### config.mk
export PLATFORM = asap7
export DESIGN_NAME = alu_mc
export DESIGN_NICKNAME = d
export VERILOG_FILES = /design/src/rtl/alu_pkg.sv /design/src/rtl/alu_iter_unit.sv /design/src/rtl/alu_mc.sv
export SDC_FILE = /design/constraint.sdc
export NUM_CORES = 1
export LEC_CHECK = 0
export BUFFER_PORTS_ARGS = -buffer_cell BUFx2_ASAP7_75t_R
export CAP_MARGIN = 40
export CORE_AREA = 1 1 27.9 28.1
export CORNER = TC
export DETAILED_ROUTE_END_ITERATION = 6
export DIE_AREA = 0 0 28.9 29.1
export PLACE_DENSITY = 0.81
export SYNTH_ARGS = -nofsm -noshare
export SYNTH_HDL_FRONTEND = slang
export SYNTH_HIERARCHICAL = 1
export SYNTH_MINIMUM_KEEP_SIZE = 0
export SYNTH_SLANG_ARGS = --single-unit
### constraint.sdc
# times in ps, capacitances in fF
create_clock -name clk -period 766 [get_ports clk]
set_clock_uncertainty 15 [all_clocks]
set_input_delay 114.9 -clock clk [delete_from_list [all_inputs] [get_ports clk]]
set_output_delay 114.9 -clock clk [all_outputs]
set_load 10 [all_outputs]
### src/rtl/alu_pkg.sv
// Shared opcode encodings, FSM state type and iterative-op selector for the multi-cycle ALU.
package alu_pkg;

  localparam logic [3:0] OP_AND  = 4'b0000;
  localparam logic [3:0] OP_OR   = 4'b0001;
  localparam logic [3:0] OP_ADD  = 4'b0010;
  localparam logic [3:0] OP_XOR  = 4'b0011;
  localparam logic [3:0] OP_SLL  = 4'b0100;
  localparam logic [3:0] OP_SRL  = 4'b0101;
  localparam logic [3:0] OP_SUB  = 4'b0110;
  localparam logic [3:0] OP_SRA  = 4'b0111;
  localparam logic [3:0] OP_COMP = 4'b1000;
  localparam logic [3:0] OP_SLTU = 4'b1001;
  localparam logic [3:0] OP_MUL  = 4'b1010;
  localparam logic [3:0] OP_DIVU = 4'b1100;
  localparam logic [3:0] OP_REMU = 4'b1101;

  typedef enum logic [1:0] {IDLE, BUSY, DONE} state_t;

  typedef enum logic [1:0] {IT_MUL, IT_DIVU, IT_REMU} iter_op_t;

  function automatic logic is_iter_op(input logic [3:0] op);
    return (op == OP_MUL) || (op == OP_DIVU) || (op == OP_REMU);
  endfunction

endpackage

### src/rtl/alu_iter_unit.sv
// Iterative shift-add multiplier and restoring unsigned divider, one bit per cycle.
module alu_iter_unit
  import alu_pkg::*;
#(
  parameter int unsigned WIDTH = 32
) (
  input  logic             clk,
  input  logic             rst_n,
  input  logic             abort,
  input  logic             start,
  input  iter_op_t         op,
  input  logic [WIDTH-1:0] a,
  input  logic [WIDTH-1:0] b,
  output logic             busy,
  output logic             done,
  output logic [WIDTH-1:0] result
);

  localparam int unsigned CNT_W = $clog2(WIDTH) + 1;

  logic [CNT_W-1:0] cnt;
  iter_op_t         op_q;
  logic [WIDTH-1:0] acc;   // product accumulator / partial remainder
  logic [WIDTH-1:0] sh;    // multiplier / dividend-becoming-quotient
  logic [WIDTH-1:0] dv;    // shifting multiplicand / fixed divisor
  logic [WIDTH:0]   trial;
  logic [WIDTH:0]   diff;

  always_comb begin
    trial = {acc, sh[WIDTH-1]};
    diff  = trial - {1'b0, dv};
  end

  always_ff @(posedge clk or negedge rst_n) begin
    if (!rst_n) begin
      busy <= 1'b0;
      done <= 1'b0;
      cnt  <= '0;
      op_q <= IT_MUL;
      acc  <= '0;
      sh   <= '0;
      dv   <= '0;
    end else begin
      done <= 1'b0;
      if (abort) begin
        busy <= 1'b0;
        cnt  <= '0;
      end else if (start) begin
        busy <= 1'b1;
        cnt  <= '0;
        op_q <= op;
        acc  <= '0;
        sh   <= (op == IT_MUL) ? b : a;
        dv   <= (op == IT_MUL) ? a : b;
      end else if (busy) begin
        if (op_q == IT_MUL) begin
          if (sh[0]) acc <= acc + dv;
          dv <= dv << 1;
          sh <= sh >> 1;
        end else if (diff[WIDTH]) begin
          acc <= trial[WIDTH-1:0];
          sh  <= {sh[WIDTH-2:0], 1'b0};
        end else begin
          // A zero divisor never borrows, giving all-ones quotient and remainder = dividend.
          acc <= diff[WIDTH-1:0];
          sh  <= {sh[WIDTH-2:0], 1'b1};
        end
        cnt <= cnt + 1'b1;
        if (cnt == CNT_W'(WIDTH - 1)) begin
          busy <= 1'b0;
          done <= 1'b1;
        end
      end
    end
  end

  assign result = (op_q == IT_DIVU) ? sh : acc;

endmodule

### src/rtl/alu_mc.sv
// Handshaked multi-cycle EX-stage ALU: operand mux, single-cycle datapath, FSM and result register.
module alu_mc
  import alu_pkg::*;
#(
  parameter int unsigned WIDTH = 32
) (
  input  logic             clk,
  input  logic             rst_n,
  input  logic             flush,
  input  logic             in_valid,
  output logic             in_ready,
  input  logic [3:0]       alucontrol,
  input  logic             alusrc,
  input  logic [WIDTH-1:0] in1,
  input  logic [WIDTH-1:0] in2,
  input  logic [WIDTH-1:0] inimm,
  output logic             out_valid,
  input  logic             out_ready,
  output logic [WIDTH-1:0] out,
  output logic             zero,
  output logic             illegal
);

  localparam int unsigned SH_W = $clog2(WIDTH);

  state_t           state, state_next;
  logic [3:0]       op_q;
  logic [WIDTH-1:0] a_q, b_q, operand_b, res1;
  logic             illegal1, accept, iter_start, iter_busy, iter_done;
  logic [WIDTH-1:0] iter_result;
  iter_op_t         iter_op;

  assign in_ready   = (state == IDLE);
  assign accept     = in_valid & in_ready;
  assign operand_b  = alusrc ? inimm : in2;
  assign iter_start = accept & ~flush & is_iter_op(alucontrol);

  always_comb begin
    case (alucontrol)
      OP_DIVU: iter_op = IT_DIVU;
      OP_REMU: iter_op = IT_REMU;
      default: iter_op = IT_MUL;
    endcase
  end

  alu_iter_unit #(.WIDTH(WIDTH)) u_iter (
    .clk    (clk),
    .rst_n  (rst_n),
    .abort  (flush),
    .start  (iter_start),
    .op     (iter_op),
    .a      (in1),
    .b      (operand_b),
    .busy   (iter_busy),
    .done   (iter_done),
    .result (iter_result)
  );

  always_comb begin
    res1     = '0;
    illegal1 = 1'b0;
    case (op_q)
      OP_AND:  res1 = a_q & b_q;
      OP_OR:   res1 = a_q | b_q;
      OP_ADD:  res1 = a_q + b_q;
      OP_XOR:  res1 = a_q ^ b_q;
      OP_SLL:  res1 = a_q << b_q[SH_W-1:0];
      OP_SRL:  res1 = a_q >> b_q[SH_W-1:0];
      OP_SUB:  res1 = a_q - b_q;
      OP_SRA:  res1 = WIDTH'($signed(a_q) >>> b_q[SH_W-1:0]);
      OP_COMP: res1 = {{(WIDTH-1){1'b0}}, $signed(a_q) < $signed(b_q)};
      OP_SLTU: res1 = {{(WIDTH-1){1'b0}}, a_q < b_q};
      OP_MUL, OP_DIVU, OP_REMU: res1 = '0;
      default: illegal1 = 1'b1;
    endcase
  end

  always_ff @(posedge clk or negedge rst_n) begin
    if (!rst_n) state <= IDLE;
    else        state <= state_next;
  end

  always_comb begin
    state_next = state;
    if (flush) begin
      state_next = IDLE;
    end else begin
      case (state)
        IDLE: if (accept) state_next = is_iter_op(alucontrol) ? BUSY : DONE;
        BUSY: begin
          if (iter_done)      state_next = DONE;
          else if (!iter_busy) state_next = IDLE;
        end
        DONE: if (out_valid && out_ready) state_next = IDLE;
        default: state_next = IDLE;
      endcase
    end
  end

  // Single-cycle results are registered one edge after entering DONE, matching the pipeline slot.
  always_ff @(posedge clk or negedge rst_n) begin
    if (!rst_n) begin
      op_q      <= '0;
      a_q       <= '0;
      b_q       <= '0;
      out       <= '0;
      zero      <= 1'b0;
      illegal   <= 1'b0;
      out_valid <= 1'b0;
    end else if (flush) begin
      out_valid <= 1'b0;
    end else begin
      if (accept) begin
        op_q <= alucontrol;
        a_q  <= in1;
        b_q  <= operand_b;
      end
      if (state == BUSY && iter_done) begin
        out       <= iter_result;
        zero      <= (iter_result == '0);
        illegal   <= 1'b0;
        out_valid <= 1'b1;
      end else if (state == DONE && !out_valid) begin
        out       <= res1;
        zero      <= (res1 == '0);
        illegal   <= illegal1;
        out_valid <= 1'b1;
      end else if (out_valid && out_ready) begin
        out_valid <= 1'b0;
      end
    end
  end

endmodule

Yosys cells after proc, flatten, opt, wreduce, memory -nomap -nowiden --
Index checks and enable logic that the tools add are counted.
Cells by class: multiplexer cells 47, magnitude comparators 2, reduce and logical (&&, ||, !) cells 25, equal/unequal tests 23, shift-type cells 3, add/subtract/negate cells 5, bitwise logic cells 7
Operators by type and width (count):
- 32-bit 2-to-1 mux | 17
- 32-bit one-hot mux with 10 select lines | 1
- 32-bit adder | 2
- 32-bit logical NOT | 2
- 32-bit < comparator | 2
- 33-bit by 32-bit subtractor with 33-bit output | 1
- 32-bit bitwise AND | 1
- 4-bit equality test, second input constant | 8
- 32-bit bitwise OR | 1
- 32-bit by 5-bit left shift with 32-bit output | 1
- 32-bit by 5-bit right shift with 32-bit output | 1
- 32-bit by 5-bit >>> shifter with 32-bit output | 1
- 32-bit subtractor | 1
- 32-bit bitwise XOR | 1
- 1-bit 2-to-1 mux | 18
- 6-bit 2-to-1 mux | 3
- 4-bit by 3-bit equality test with 1-bit output, second input constant | 4
- 13-bit OR reduction | 1
- 2-bit 2-to-1 mux | 6
- 3-bit AND reduction | 3
- 4-bit by 2-bit equality test with 1-bit output, second input constant | 2
- 2-bit AND reduction | 4
- 6-bit by 1-bit adder with 6-bit output, second input constant | 1
- 6-bit by 5-bit equality test with 1-bit output, second input constant | 1
- 18 further kinds | 29
Storage, ports and cells: word-level logic and storage cells 127, input port bits 106, output and inout port bits 36, bits in registers 211

Longest topological paths before layout --
Gate-level depths: netlist (run 1).
depth in word-level cells 7, gate-level depth with buffers 18, depth with buffers taken out 14

Modules after synthesis --
The synthesis (run 1) kept the hierarchy.
By module, submodules not included:
- alu_mc | cells each 2198, sequential area each 39.803 um^2, instances 1, area an instance 250.251 um^2
- alu_iter_unit | cells each 1456, sequential area each 40.182 um^2, instances 1, area an instance 177.614 um^2

Least setup slack after synthesis (run 1) --
OpenSTA, ideal clock, no wires.
path type flip-flop to flip-flop, start register b_q[1], end register zero, setup time 19.8 ps, path slack 118.6 ps, clock period less this slack 647.4 ps, required time 731.2 ps, buffers on the path 3, arrival 612.6 ps, cell stages (with the launch flop) 18, path through DFFASRHQNx1 -> INVx1 -> BUFx2 -> BUFx2 -> BUFx2 -> FAx1 -> MAJx2 -> MAJx2 -> OA211x2 -> OAI21x1 -> AO211x2 -> AND4x1 -> AO32x1 -> OA211x2 -> AND5x2 -> AND4x1 -> AND5x1 -> OA22x2
On the way: cells in the longest elaborated chain, start to end 5, elaborated cells between the ends (all ways) 14, those cells by class 2 x add/sub; 2 x order compare; 3 x shift; 3 x mux; 3 x bitwise; 1 x reduce/logical
RTL lines:
- start, declared | line alu_mc.sv:28 | logic [WIDTH-1:0] a_q, b_q, operand_b, res1;
- start signal, assigned | line alu_mc.sv:116 | b_q <= operand_b;
- 32-bit subtractor (tied with other cells) | line alu_mc.sv:69 | OP_SUB: res1 = a_q - b_q;
- 32-bit one-hot mux with 10 select lines * | line alu_mc.sv:62 | case (op_q)
- 32-bit logical NOT * | line alu_mc.sv:125 | zero <= (res1 == '0);
- 1-bit 2-to-1 mux * | line alu_mc.sv:123 | end else if (state == DONE && !out_valid) begin
- 1-bit 2-to-1 mux * | line alu_mc.sv:118 | if (state == BUSY && iter_done) begin
- end signal, assigned | line alu_mc.sv:120 | zero <= (iter_result == '0);
- end signal, assigned | line alu_mc.sv:125
- end, declared | line alu_mc.sv:20 | output logic zero,
Mark *: on every way between the ends. The rest lies on a longest branch, timed or not. The select of a mux whose other input is x is not followed. A chain may end at the register's enable or synchronous reset.

Final worst setup path (run 1) --
start register u_iter.dv[0], end register u_iter.acc[29]
On the way: cells in the longest elaborated chain, start to end 5, elaborated cells between the ends (all ways) 7, those cells by class 2 x add/sub; 5 x mux
RTL lines:
- start, declared | line alu_iter_unit.sv:25 | logic [WIDTH-1:0] dv;
- start signal, assigned | line alu_iter_unit.sv:54 | dv <= (op == IT_MUL) ? a : b;
- start signal, assigned | line alu_iter_unit.sv:58 | dv <= dv << 1;
- 33-bit by 32-bit subtractor with 33-bit output or 32-bit adder (tied branches) | line alu_iter_unit.sv:31, alu_iter_unit.sv:57
- 32-bit 2-to-1 mux (on tied branches) | line alu_iter_unit.sv:60, alu_iter_unit.sv:57
- 32-bit 2-to-1 mux * | line alu_iter_unit.sv:56 | if (op_q == IT_MUL) begin
- 32-bit 2-to-1 mux * | line alu_iter_unit.sv:55 | end else if (busy) begin
- 32-bit 2-to-1 mux * | line alu_iter_unit.sv:48 | end else if (start) begin
- end signal, assigned | line alu_iter_unit.sv:57 | if (sh[0]) acc <= acc + dv;
- end signal, assigned | line alu_iter_unit.sv:61 | acc <= trial[WIDTH-1:0];
- end signal, assigned | line alu_iter_unit.sv:65 | acc <= diff[WIDTH-1:0];
- end, declared | line alu_iter_unit.sv:23 | logic [WIDTH-1:0] acc;
Marked as above.

==> results of run 1 <==
## kinds of logic after synthesis
logic type	Yosys count
AO/OA/AOI/OAI	1339
AND/OR/NAND/NOR	1259
buffers and inverters	534
flip-flops	211
XOR/XNOR	209
adder cells (fa/ha/maj)	100
other	2
## power groups by stage
stage / Sequential (mW) / Combinational, mW / Clock [mW]
3_3_place_gp: 0.644 / 2.33 / 0
6_report: 0.646 / 2.41 / 0.267
5_1_grt: 0.652 / 2.46 / 0.276
4_1_cts: 0.640 / 2.36 / 0.266
3_5_place_dp: 0.646 / 2.35 / 0
2_1_floorplan: 0.473 / 2.25 / 0
## path summary, 6_finish.rpt
kind	start	end
setup reg to reg	u_iter/dv[0]	u_iter/acc[29]
max in group asynchronous	rst_n	b_q[30]
hold reg to reg	out[4]	out[4]
hold / removal	rst_n	u_iter/acc[7]
setup / recovery	u_iter/dv[0]	u_iter/acc[29]
min in group clk	out_ready	out_valid
## placed cells by master (no fill, tap or decap), types with 52 or more instances in the layout
master and n:
AND2x2 268, AND3x1 137, AO21x1 391, AO32x1 52
AOI21x1 138, BUFx2 143, DFFASRHQNx1 211, INVx1 193
MAJx2 96, NAND2x1 311, NOR2x1 107, OA211x2 264
OA21x2 215, OR2x2 166, OR3x1 136, TIEHIx1 211
XNOR2x2 131, XOR2x2 69
## area by class of cell
class	count	area, um2
Tie cell	211	9.23
Fill cell	4055	283
Timing Repair Buffer	196	17.2
Multi-Input combinational cell	2907	313
Tap cell	251	7.32
Clock buffer	21	5.15
Sequential cell	211	80.0
Clock inverter	4	0.335
Inverter	203	9.10
## flip-flops by register name, indices dropped and copies added, names as in the netlist
signal	flops
u_iter/sh	32
zero	1
u_iter/cnt	6
illegal	1
u_iter/op_q	2
b_q	32
out	32
out_valid	1
u_iter/dv	32
a_q	32
state	2
u_iter/busy	1
u_iter/acc	32
op_q	4
u_iter/done	1
## layer usage
metal,GRT usage [%],vias to the layer above
M7,0,-
M6,0,2
M5,2.75,39
M4,8.04,362
M3,33.1,4358
M2,42.0,20015
M1,-,13046
## stage by stage
| step | power, mW | hold slack [ps] | worst slack [ps] | area, um2 | cells |
|---|---|---|---|---|---|
| after floorplan | 2.73 | 39.7 | 119 | 437 | 3863 |
| after global placement | 2.98 | 42.2 | 97.0 | 434 | 3973 |
| after detailed placement | 3.00 | 43.0 | 83.1 | 436 | 3977 |
| after CTS | 3.26 | 21.5 | 78.0 | 441 | 4002 |
| after global routing | 3.39 | 8.92 | 51.0 | 442 | 4004 |
| final | 3.32 | 13.3 | 73.7 | 442 | 4004 |
==> summary.txt, run 1 <==
hold buffers post-CTS: 0
DRT M2 WL: 3890 um
required time worst endpoint: 813 ps
latest clock arrival within the worst-skew pair: 86 ps
relative slew slack: -16.9%
commonest cells in the netlist: AO21x1 (391), NAND2x1 (311), BUFx2 (279), AND2x2 (268), OA211x2 (264)
Pre-Repair DR Iteration Count: 7
RSZ-0062 raised after global routing: false
simple-gate share of the synthesized area: 26.6%
Ys Warns: 33
Clock Path Buffers: 3
Diodes inserted: 0
area share of xor/xnor cells in the synthesized design: 7.86%
Seq pwr share: 19.4%
NetSw: 1.61 mW
asr flop ratio synth: 100%
Pint: 1.71 mW
Max-cap violations: 0
sw frac: 48.6%
synth unique cells: 54
VDD IR max: 5.06 mV
Ports: 142
CP max stage delay: 95 ps
combinational share of power: 72.5%
crit path DAT: 740 ps
Min Clock Period, post-route: 692 ps
Worst setup EP type: flip-flop
failing checks: slew limit
post-synthesis adder-cell area fraction: 3.14%
Std-Cell Rows: 100
number of global-route vias before repair: 31120
cells along the critical path: INVx1 -> AND2x2 -> FAx1 -> MAJx2 -> MAJx2 -> AO221x2 -> AO211x2 -> AO31x2 -> AO32x1 -> NOR2x2 -> OR3x1 -> XNOR2x2 -> AO221x1
Hold Path Class: input pin to async pin
PostCTS Resize Cnt: 0
M3 WL: 5920 um
Synth Flop Type: DFFASRHQNx1
final cycle utilization of the critical path: 90.4%
crit-path max FO: 26
FF-to-FF setup slack: 74 ps
top sig layer: M7
Area contributors post-synth: DFFASRHQNx1 (19%), AO21x1 (8.0%), OA211x2 (7.2%)
DP HPWL: 9990 um
CTS Root Cell: BUFx8
layout cell share with drive strength beyond 1: 40.4%
Worst path most repeated cell: MAJx2
critical path class: flip-flop to flip-flop
Post-CTS Setup Bufs: 0
logic depth of the worst path, buffers included: 13
status: complete, but fails checks
Least-Margin Pin Slew: 374 ps
P&R area growth vs syn: 3.22%
H-tree Lvls: 1
largest net degree at the start of global routing: 117
achievable frequency: 1440 MHz
Clock transition at path regs: 16 ps
setup TNS: 0 ps
Yosys top cell area share: 18.7%
Compound-Gate Fraction of Synth Area: 35.6%
chip width: 28.9 um
GR Util All Layers: 17.5%
first-pass GRT wire length: 18600 um
DR WL/cell: 3.21 um
Final Wtd Congestion: 0.712
Die Y: 29.1 um
Buf/Inv on CP: 1
final hold vios: 0
#FFs+latches synth: 211
Clock power frac: 8.0%
# port buffers: 141
Seq/Total Area, Yosys: 18.7%
final wirelength: 12800 um
Vias per Instance: 9.45
cell type with the largest total area after synthesis: DFFASRHQNx1
Setup Viol. Count Final: 0
Final nets: 3855
pwr dens: 7520 mW/mm2
R2R depth: 13
Util after Layout: 60.9%
Starting DRT DRC Count: 1308
DR vias: 37822
Synth Area per Inst: 0.117 um2
Leak: 363 nW
DRC Markers: 0
CTS tree: built
DR WL M4: 2640 um
CTS Buf Count: 15
core area: 725 um2
Die ar.: 841 um2
post-route ant nets: 0
Slew Limit Fails: 44
Worst setup SP type: flip-flop
Worst path slowest cell: NOR2x2
synthesized area: 428 um2
top-count cell post-synth: AO21x1
initial core utilization: 59.0%
family with the most delay on the worst path: compound AO/OA/AOI/OAI gates
Sink Count: 211
Mapped Cells: 3654
grt ovf: 0
largest family of logic cells by synthesized area: compound AO/OA/AOI/OAI gates
No activity file was read; power rests on OpenSTA's default activity.
==> inputs of run 2 (changes only) <==
==> constraint.sdc (replaced) <==
# times in ps, capacitances in fF
create_clock -name clk -period 900 [get_ports clk]
set_clock_uncertainty 15 [all_clocks]
set_input_delay 135 -clock clk [delete_from_list [all_inputs] [get_ports clk]]
set_output_delay 135 -clock clk [all_outputs]
set_load 10 [all_outputs]
==> run 2 against run 1 <==
The flow still finishes with violations (slew limit); power shrank 15%; via count rose by 0.61%; cell area fell by 0.31%; sequential cell count stayed put; register-to-register slack gained 110 ps; sequential share of layout area is 0.056 points higher; highest routed layer is now M6.
==> summary.txt, run 2 (same netlist as run 1, synthesis figures left out) <==
P&R area growth vs syn: 2.90%
Pint: 1.45 mW
GR Util M4: 8.05%
Clock Path Buffers: 3
NetSw: 1.38 mW
Worst setup EP type: flip-flop
RSZ-0062 raised after global routing: false
Vias per Instance: 9.55
GR Layer Usage M3: 33.1%
Leak: 361 nW
status: complete, but fails checks
number of global-route vias before repair: 31005
initial core utilization: 59.0%
sw frac: 48.7%
Hold Path Class: input pin to async pin
DR WL/cell: 3.21 um
GR Util All Layers: 17.4%
Final nets: 3837
Clock power frac: 8.3%
Seq pwr share: 19.6%
Final Wtd Congestion: 0.727
first-pass GRT wire length: 18500 um
Clock transition at path regs: 20 ps
final wirelength: 12800 um
final cycle utilization of the critical path: 79.6%
CTS Root Cell: BUFx8
Worst path most repeated cell: MAJx2
Ports: 142
pwr dens: 6430 mW/mm2
setup TNS: 0 ps
# port buffers: 141
Starting DRT DRC Count: 1327
Diodes inserted: 0
final hold vios: 0
PostCTS Resize Cnt: 0
Slew Limit Fails: 47
Worst setup SP type: flip-flop
crit-path max FO: 26
Final WS setup: 184 ps
grt M2 use: 41.6%
Sink Count: 211
CTS tree: built
Setup Viol. Count Final: 0
achievable frequency: 1400 MHz
required time worst endpoint: 948 ps
failing checks: slew limit
commonest non-fill, non-tap cell in the layout: AO21x1
Pre-Repair DR Iteration Count: 7
critical path class: flip-flop to flip-flop
cells along the critical path: INVx1 -> AND2x2 -> FAx1 -> MAJx2 -> MAJx2 -> AO221x2 -> AO211x2 -> AO31x2 -> AOI211x1 -> NOR2x2 -> OR3x1 -> XNOR2x2 -> AO221x1
Setup Slack @ Placement: 199 ps
commonest cells after routing, fill and taps aside: AO21x1 (391), NAND2x1 (311), AND2x2 (268)
CTS Buf Count: 15
Die Y: 29.1 um
H-tree Lvls: 1
relative slew slack: -17.9%
post-route ant nets: 0
Post-CTS Setup Bufs: 0
Least-Margin Pin Slew: 377 ps
crit path DAT: 764 ps
chip width: 28.9 um
layout cell share with drive strength beyond 1: 40.1%
Buf/Inv on CP: 1
Min Clock Period, post-route: 716 ps
hold buffers post-CTS: 0
Std-Cell Rows: 100
combinational share of power: 72.1%
latest clock arrival within the worst-skew pair: 87 ps
Die ar.: 841 um2
family with the most delay on the worst path: compound AO/OA/AOI/OAI gates
VDD IR max: 5.03 mV
CP max stage delay: 105 ps
DP HPWL: 9890 um
GRT busiest layer: M2
DRC Markers: 0
largest net degree at the start of global routing: 115
grt ovf: 0
core area: 725 um2
Max-cap violations: 0
DR vias: 38053
Worst path slowest cell: NOR2x2
[run 2: stage by stage]
stage | instances | util (%) | hold WS [ps] | instance area, um2 | power [mW]
4_1_cts | 3982 | 60.6 | 42.1 | 439 | 2.78
3_5_place_dp | 3957 | 59.8 | 42.6 | 433 | 2.54
5_1_grt | 3986 | 60.8 | 32.0 | 440 | 2.89
6_report | 3986 | 60.8 | 32.9 | 440 | 2.83
3_3_place_gp | 3955 | 59.7 | 42.1 | 432 | 2.53
2_1_floorplan | 3863 | - | 39.7 | 437 | 2.32
[run 2: power groups by stage]
| stage | logic [mW] | clock network (mW) | registers, mW |
|---|---|---|---|
| 2_1_floorplan | 1.92 | 0 | 0.403 |
| 3_3_place_gp | 1.97 | 0 | 0.555 |
| 3_5_place_dp | 1.99 | 0 | 0.557 |
| 4_1_cts | 1.99 | 0.233 | 0.551 |
| 5_1_grt | 2.08 | 0.242 | 0.562 |
| 6_report | 2.04 | 0.235 | 0.556 |
[run 2: final timing paths]
kind,startpoint,endpoint,slack [ps],depth (start not counted)
worst max-delay path,u_iter/dv[0],u_iter/acc[29],184,13
worst min-delay path,rst_n,u_iter/acc[6],33,1
worst max register to register,u_iter/dv[0],u_iter/acc[29],184,13
worst min register to register,illegal,illegal,42,1
max in group asynchronous,rst_n,state[1],681,2
min in group clk,illegal,illegal,42,1
[run 2: worst reg2reg max path, stage by stage (launching register included)]
cell,delay [ps]
DFFASRHQNx1,90
INVx1,41
AND2x2,32
FAx1,25
MAJx2,41
MAJx2,31
AO221x2,42
AO211x2,32
AO31x2,27
AOI211x1,97
NOR2x2,108
OR3x1,61
XNOR2x2,30
AO221x1,24
[run 2: area by class of cell]
cell class / count / area, um2
clock buffers: 19 / 5.06
clock inverters: 6 / 0.787
fillers: 4048 / 284
inverters: 203 / 9.10
multi-input cells: 2907 / 313
flip-flops and latches: 211 / 80.0
well taps: 251 / 7.32
tie cells: 211 / 9.23
repair buffers: 178 / 15.5
[run 2: layer usage]
| metal | wire length [um] | vias to the layer above | share of wire (%) |
|---|---|---|---|
| M7 | 0 | - | 0 |
| M5 | 359 | 27 | 2.8 |
| M4 | 2700 | 426 | 21 |
| M6 | 23 | 0 | 0.18 |
| M1 | - | 13008 | - |
| M2 | 3830 | 20033 | 30 |
| M3 | 5890 | 4559 | 46 |
